### src/rtl/sipo_framer.sv
// Serial-in/parallel-out framer: gathers DATA_W bits on shift_en into a
// registered frame with a one-deep valid/ready output buffer and a sticky overrun flag.
module sipo_framer #(
  parameter int DATA_W    = 8,
  parameter int LSB_FIRST = 1,
  localparam int CW       = $clog2(DATA_W + 1)
) (
  input  logic              clk,
  input  logic              nrst,
  input  logic              clear,
  input  logic              shift_en,
  input  logic              data_i,
  output logic [DATA_W-1:0] frame_o,
  output logic              valid_o,
  input  logic              ready_i,
  output logic              overrun_o,
  output logic [CW-1:0]     bit_cnt_o
);

  typedef enum logic {EMPTY = 1'b0, FULL = 1'b1} state_t;

  state_t            state_q, state_d;
  logic [DATA_W-1:0] sr_q, sr_nxt;
  logic [CW-1:0]     cnt_q;
  logic              done, load, ovr_set;

  generate
    if (LSB_FIRST != 0) begin : g_lsb
      assign sr_nxt = {data_i, sr_q[DATA_W-1:1]};
    end else begin : g_msb
      assign sr_nxt = {sr_q[DATA_W-2:0], data_i};
    end
  endgenerate

  assign done = shift_en && (cnt_q == CW'(DATA_W - 1));

  always_comb begin
    state_d = state_q;
    load    = 1'b0;
    ovr_set = 1'b0;
    case (state_q)
      EMPTY: if (done) begin
        state_d = FULL;
        load    = 1'b1;
      end
      FULL: begin
        if (done) begin
          // A completion while full survives only if the held frame is taken now
          if (ready_i) load    = 1'b1;
          else         ovr_set = 1'b1;
        end else if (ready_i) begin
          state_d = EMPTY;
        end
      end
      default: state_d = EMPTY;
    endcase
  end

  always_ff @(posedge clk or negedge nrst) begin
    if (!nrst) begin
      state_q   <= EMPTY;
      sr_q      <= '0;
      cnt_q     <= '0;
      frame_o   <= '0;
      overrun_o <= 1'b0;
    end else if (clear) begin
      state_q   <= EMPTY;
      sr_q      <= '0;
      cnt_q     <= '0;
      frame_o   <= '0;
      overrun_o <= 1'b0;
    end else begin
      state_q <= state_d;
      if (shift_en) begin
        sr_q  <= sr_nxt;
        cnt_q <= done ? '0 : cnt_q + CW'(1);
      end
      if (load)    frame_o   <= sr_nxt;
      if (ovr_set) overrun_o <= 1'b1;
    end
  end

  assign valid_o   = (state_q == FULL);
  assign bit_cnt_o = cnt_q;

endmodule

### config.mk
export PLATFORM = asap7
export DESIGN_NAME = sipo_framer
export DESIGN_NICKNAME = d
export VERILOG_FILES = /design/src/rtl/sipo_framer.sv
export SDC_FILE = /design/constraint.sdc
export NUM_CORES = 1
export LEC_CHECK = 0
export BUFFER_PORTS_ARGS = -buffer_cell BUFx4_ASAP7_75t_R
export CAP_MARGIN = 20
export CORE_UTILIZATION = 40
export CORNER = WC
export CTS_CLUSTER_SIZE = 14
export DETAILED_ROUTE_END_ITERATION = 8
export PLACE_DENSITY = 0.64
export SLEW_MARGIN = 20
export SYNTH_ARGS = -nofsm -noshare
export SYNTH_HDL_FRONTEND = slang
export SYNTH_SLANG_ARGS = --single-unit
### constraint.sdc
# times in ps, capacitances in fF
create_clock -name clk -period 430 [get_ports clk]
set_input_delay 64.5 -clock clk [delete_from_list [all_inputs] [get_ports clk]]
set_output_delay 64.5 -clock clk [all_outputs]
set_load 1 [all_outputs]
==> run_results.csv, run 1 <==
group,metric,value,unit
die,coreArea,38.9,µm²
setup_path,critPathMaxFanout,6,
routing,firstDrtPassIters,2,
die,dieArea,68.9,µm²
setup_path,crit_family,"flip-flops",
sta,hold_ws,15.9,ps
routing,wl_m4,21,µm
clocking,cts_buffers,3,
sta,slew_headroom,71.9,%
clocking,postCtsSetupRepairBufs,0,
global_route,grt_pass1_vias,956,
setup_path,crit_chain,"INVx2 -> BUFx4",
setup_path,slowest_stage,"DFFASRHQNx1",
sta,finalHoldViolCount,0,
sta,tightest_slew,89.8,ps
die,io_pins,20,
yosys,netlist_instances,113,
layout,diodes,0,
sta,fin_tns_setup,0,ps
outcome,run_status,"completed",
routing,drt_iter0_markers,22,
sta,finalWorstSetupSlack,77.2,ps
sta,skew,8.55,ps
die,rows,23,
setup_path,ff2ff_path_depth,3,
clocking,clkSinkCount,21,
clocking,clockBufferDepth,2,
place,globalplace.congestion,0.458,
clocking,htree_num_levels,1,
yosys,yosys_warnings,1,
die,start_util,40.8,%
run,cap_violations,0,
routing,vias_per_cell,5.49,
min_path,min_path_type,"input port to async pin",
routing,remaining_drc_errors,0,
routing,antenna_left,0,
layout,nNetsFinal,146,
yosys,synth.cell_area,15.9,µm²
layout,synthToLayoutAreaGrowth,19.0,%
setup_path,start_kind,"flop",
setup_path,regToRegStartpoint,"bit_cnt_o[0]",
setup_path,rrSetupSlack,106,ps
place,pre_cts_ws,117,ps
routing,vias,1016,
routing,wl_m2,94,µm
die,die_y,8.30,µm
clocking,clk_latency,71,ps
power_and_ir_drop,p_per_area,3550,mW/mm²
yosys,ys_ff_latch,21,
sta,fin_crit,353,ps
yosys,async_reset_ff_share,100,%
sta,drv_slew,0,
die,die_w,8.30,µm
yosys,synth_top_cells_by_area,"DFFASRHQNx1, AO32x1, INVx1",
yosys,synthFlopType,"DFFASRHQNx1",
sta,fmax,2.83,GHz
routing,wire_per_inst,1.37,µm
yosys,synth.distinct_cells,24,
sta,rsz0062_at_grt,"no",
routing,wl,253,µm
yosys,yosysSeqAreaShare,50.1,%
clocking,cts_root_buffer,"BUFx2",
global_route,track_usage,5.06,%
yosys,synth_common_cells,"DFFASRHQNx1, INVx1, BUFx2, BUFx3, NOR2x1",
layout,drive_gt1_share,28.8,%
setup_path,slowest_delay,134,ps
setup_path,path_class,"flop to output port",
place,port_buffers,19,
sta,period_share,82.1,%
clocking,cts_tree,"done",
clocking,cts.clk_slew.worst_paths,58,ps
setup_path,cp_num_buf_inv,2,
power_and_ir_drop,leakagePower,196,nW
setup_path,endpoint_kind,"output port",
power_and_ir_drop,ir_drop,1120,µV
place,dp_hpwl,185,µm
setup_path,required,366,ps
yosys,syn_area_per_cell,0.141,µm²
yosys,yosysTopAreaCell,"DFFASRHQNx1",
global_route,grt_max_degree,22,
routing,wl_m3,124,µm
setup_path,timing.rr.end,"frame_o[1]",
setup_path,crit_arrival,288,ps
sta,finalSetupViolCount,0,
global_route,grt_pass1_wl,434,µm
global_route,grt_overflow,0,
yosys,synth_top_area_share,50.1,%
[final cells by class]
| type | instances | area (µm²) |
|---|---|---|
| Multi-Input combinational cell | 49 | 5.09 |
| Tap cell | 46 | 1.34 |
| Tie cell | 21 | 0.919 |
| Timing Repair Buffer | 21 | 2.08 |
| Inverter | 23 | 1.08 |
| Fill cell | 223 | 20.0 |
| Clock buffer | 4 | 0.423 |
| Sequential cell | 21 | 7.96 |
[layout by cell type, fill, tap and decap left out, types with 2 or more instances in the layout]
master	n
TIEHIx1	21
DFFASRHQNx1	21
AND3x1	4
BUFx4	19
OR3x1	2
INVx1	21
OA211x2	7
OR2x2	2
NAND2x1	7
NOR2x1	9
BUFx2	5
OR5x1	2
AO32x1	8
[registers in the layout, indices dropped and copies added, names as in the netlist]
name,flops
frame_o,8
sr_q,7
bit_cnt_o,4
overrun_o,1
valid_o,1
[layer usage]
metal	GRT usage (%)	part of all wire [%]	vias to the layer above
M2	11.9	37	551
M6	0	0	0
M5	2.24	5.1	0
M1	-	-	386
M4	1.46	8.3	18
M7	0	0	-
M3	9.39	49	61
[worst register-to-register path, stage delays in order, from the launching register on]
cell         delay (ps)
DFFASRHQNx1         134
INVx2                38
AND4x1               76
AO32x1               48
[logic make-up (layout without fill, tap and decap cells)]
family	Yosys count	count (layout)	share of synthesized area, %
AO/OA/AOI/OAI	19	19	14.4
XOR/XNOR	1	1	1.01
buffers and inverters	42	48	17.5
flip-flops	21	21	50.1
other	1	21	0.275
AND/OR/NAND/NOR	29	29	16.6
[worst max path at each step]
stage	depth (start not counted)	slack, ps	endpoint	start
after floorplan	4	111	frame_o[0]	bit_cnt_o[1]
after global placement	4	118	frame_o[1]	shift_en
after detailed placement	4	117	frame_o[2]	shift_en
after CTS	2	78	bit_cnt_o[0]	bit_cnt_o[0]
after global routing	2	65	bit_cnt_o[0]	bit_cnt_o[0]
final	2	77	bit_cnt_o[0]	bit_cnt_o[0]
[power by group]
part / switching [W] / internal (W) / leakage [nW]
combinational: 0.00000618 / 0.00000428 / 149
sequential: 0.00000123 / 0.0000284 / 40.0
clock: 0.0000135 / 0.0000133 / 7.07
total: 0.0000210 / 0.0000460 / 196
[what timing repair did]
action,CTS,global route
hold buffers,1,0
gates resized for setup,0,0
hold endpoints to repair,21,0
[per-stage QoR]
stage               cell area, µm²  instances  utilization [%]  power [W]
floorplan                     16.8        133                -  0.0000393
global placement              18.4        180             47.3  0.0000409
detailed placement            18.4        180             47.3  0.0000410
CTS                           18.9        185             48.6  0.0000678
global route                  18.9        185             48.6  0.0000701
finish                        18.9        185             48.6  0.0000671
Power figures use the tool's default switching activity.
==> run 2: changes to the inputs <==
clock period = 360 ps   (was 430 ps; I/O delays follow)
==> run 2 against run 1 <==
Global-route usage is 0.12 points higher. Die area stayed put. Highest routed layer unchanged. Critical path type unchanged. Power is 20% higher. Clock-buffer cell count stayed put.
==> run_results.csv, run 2 (synthesis gave the netlist of run 1 again) <==
group,metric,value,unit
routing,wire_per_inst,1.44,µm
die,io_pins,20,
die,rows,23,
clocking,clk_latency,70,ps
die,start_util,40.8,%
clocking,htree_num_levels,1,
routing,vias,1004,
power_and_ir_drop,leakagePower,196,nW
sta,finalHoldViolCount,0,
layout,regArea,7.96,µm²
clocking,cts_root_buffer,"BUFx2",
sta,finalSetupViolCount,0,
clocking,cts_resized,0,
power_and_ir_drop,ir_drop,1660,µV
power_and_ir_drop,power_switching,0.0000252,W
clocking,cts_buffers,3,
layout,mostFrequentLayoutCells,"INVx1, DFFASRHQNx1, TIEHIx1",
power_and_ir_drop,combPwrFrac,15.8,%
sta,fmax,2.92,GHz
die,die_w,8.30,µm
place,dp_hpwl,194,µm
routing,wl_m3,133,µm
clocking,clkSinkCount,21,
run,cap_violations,0,
power_and_ir_drop,p_per_area,4250,mW/mm²
clocking,cts.clk_slew.worst_paths,58,ps
layout,top_register,"frame_o",
layout,largest_reg_flops,8,
die,coreArea,38.9,µm²
power_and_ir_drop,p_clk_share,40.0,%
die,dieArea,68.9,µm²
sta,tightest_slew,89.4,ps
routing,wl_m2,103,µm
power_and_ir_drop,p_int,0.0000549,W
sta,slew_headroom,72.1,%
sta,fin_crit,342,ps
place,globalplace.congestion,0.474,
clocking,cts_tree,"done",
sta,skew,8.67,ps
layout,drive_gt1_share,28.8,%
global_route,grt_overflow,0,
setup_path,rrSetupSlack,32,ps
routing,wl_m4,17,µm
place,port_buffers,19,
global_route,track_usage,5.17,%
layout,nNetsFinal,146,
outcome,run_status,"completed",
setup_path,required,306,ps
routing,wl,267,µm
layout,synthToLayoutAreaGrowth,19.0,%
power_and_ir_drop,power.total,0.0000803,W
min_path,min_path_type,"input port to async pin",
setup_path,endpoint_kind,"output port",
clocking,clockBufferDepth,2,
routing,firstDrtPassIters,3,
layout,n_fill_cell,223,
die,die_y,8.30,µm
clocking,postCtsSetupRepairBufs,0,
layout,multi_input_area,5.09,µm²
sta,drv_slew,0,
routing,vias_per_cell,5.43,
layout,diodes,0,
global_route,grt_max_degree,22,
setup_path,path_class,"flop to output port",
setup_path,critPathMaxFanout,6,
setup_path,crit_arrival,288,ps
power_and_ir_drop,seqPwrFrac,44.2,%
setup_path,start_kind,"flop",
routing,remaining_drc_errors,0,
power_and_ir_drop,swShare,31.4,%
sta,fin_tns_setup,0,ps
routing,antenna_left,0,
sta,period_share,95.1,%
global_route,grt_pass1_wl,446,µm
global_route,grt_pass1_vias,967,
routing,drt_iter0_markers,24,
sta,rsz0062_at_grt,"no",
[run 2: cell counts in the layout (fill, tap and decap cells not counted)]
Identical to the previous run, type by type.
[run 2: cell type report]
type,count,area share [%]
clock buffer,4,2.24
inverter,23,5.71
multi-input combinational,49,26.9
sequential,21,42.1
tap,46,7.10
tie,21,4.86
timing repair buffer,21,11.0
[run 2: power groups by stage]
stage	sequential, W	clock, W	combinational (W)
final	0.0000355	0.0000321	0.0000127
after global routing	0.0000356	0.0000340	0.0000135
after global placement	0.0000365	0	0.0000123
after CTS	0.0000355	0.0000325	0.0000127
after floorplan	0.0000364	0	0.0000105
after detailed placement	0.0000366	0	0.0000124
[run 2: worst max-delay path: stages (launching register included)]
cell and delay [ps]:
DFFASRHQNx1 134, INVx2 38, BUFx4 45
[run 2: worst paths after layout]
check | start | to | depth (start not counted)
min in group clk | clear | overrun_o | 2
max in group asynchronous | nrst | sr_q[3] | 2
worst min-delay path | nrst | overrun_o | 2
worst min register to register | overrun_o | overrun_o | 1
worst max register to register | bit_cnt_o[0] | frame_o[1] | 3
worst max-delay path | bit_cnt_o[0] | bit_cnt_o[0] | 2
[run 2: repair_timing]
item / CTS / global route
endpoints found under the setup margin: 0 / 0
hold buffers: 1 / 0
endpoints found under the hold margin: 21 / 0
[run 2: routing by layer]
metal	vias to the layer above	track usage [%]	part of all wire, %
M1	386	-	-
M2	557	11.7	39
M3	44	9.91	50
M4	17	1.65	6.4
M5	0	2.18	4.5
M6	0	0	0
M7	-	0	0
[run 2: per-stage QoR]
stage                     util, %  std cells  instance area, µm²  setup WS [ps]  hold slack (ps)
after floorplan                 -        133                16.8           41.3             25.8
final                        48.6        185                18.9           17.7             5.15
after CTS                    48.6        185                18.9           16.5             3.38
after global placement       47.3        180                18.4           50.1             73.4
after detailed placement     47.3        180                18.4           45.2             72.9
after global routing         48.6        185                18.9           5.30            0.446
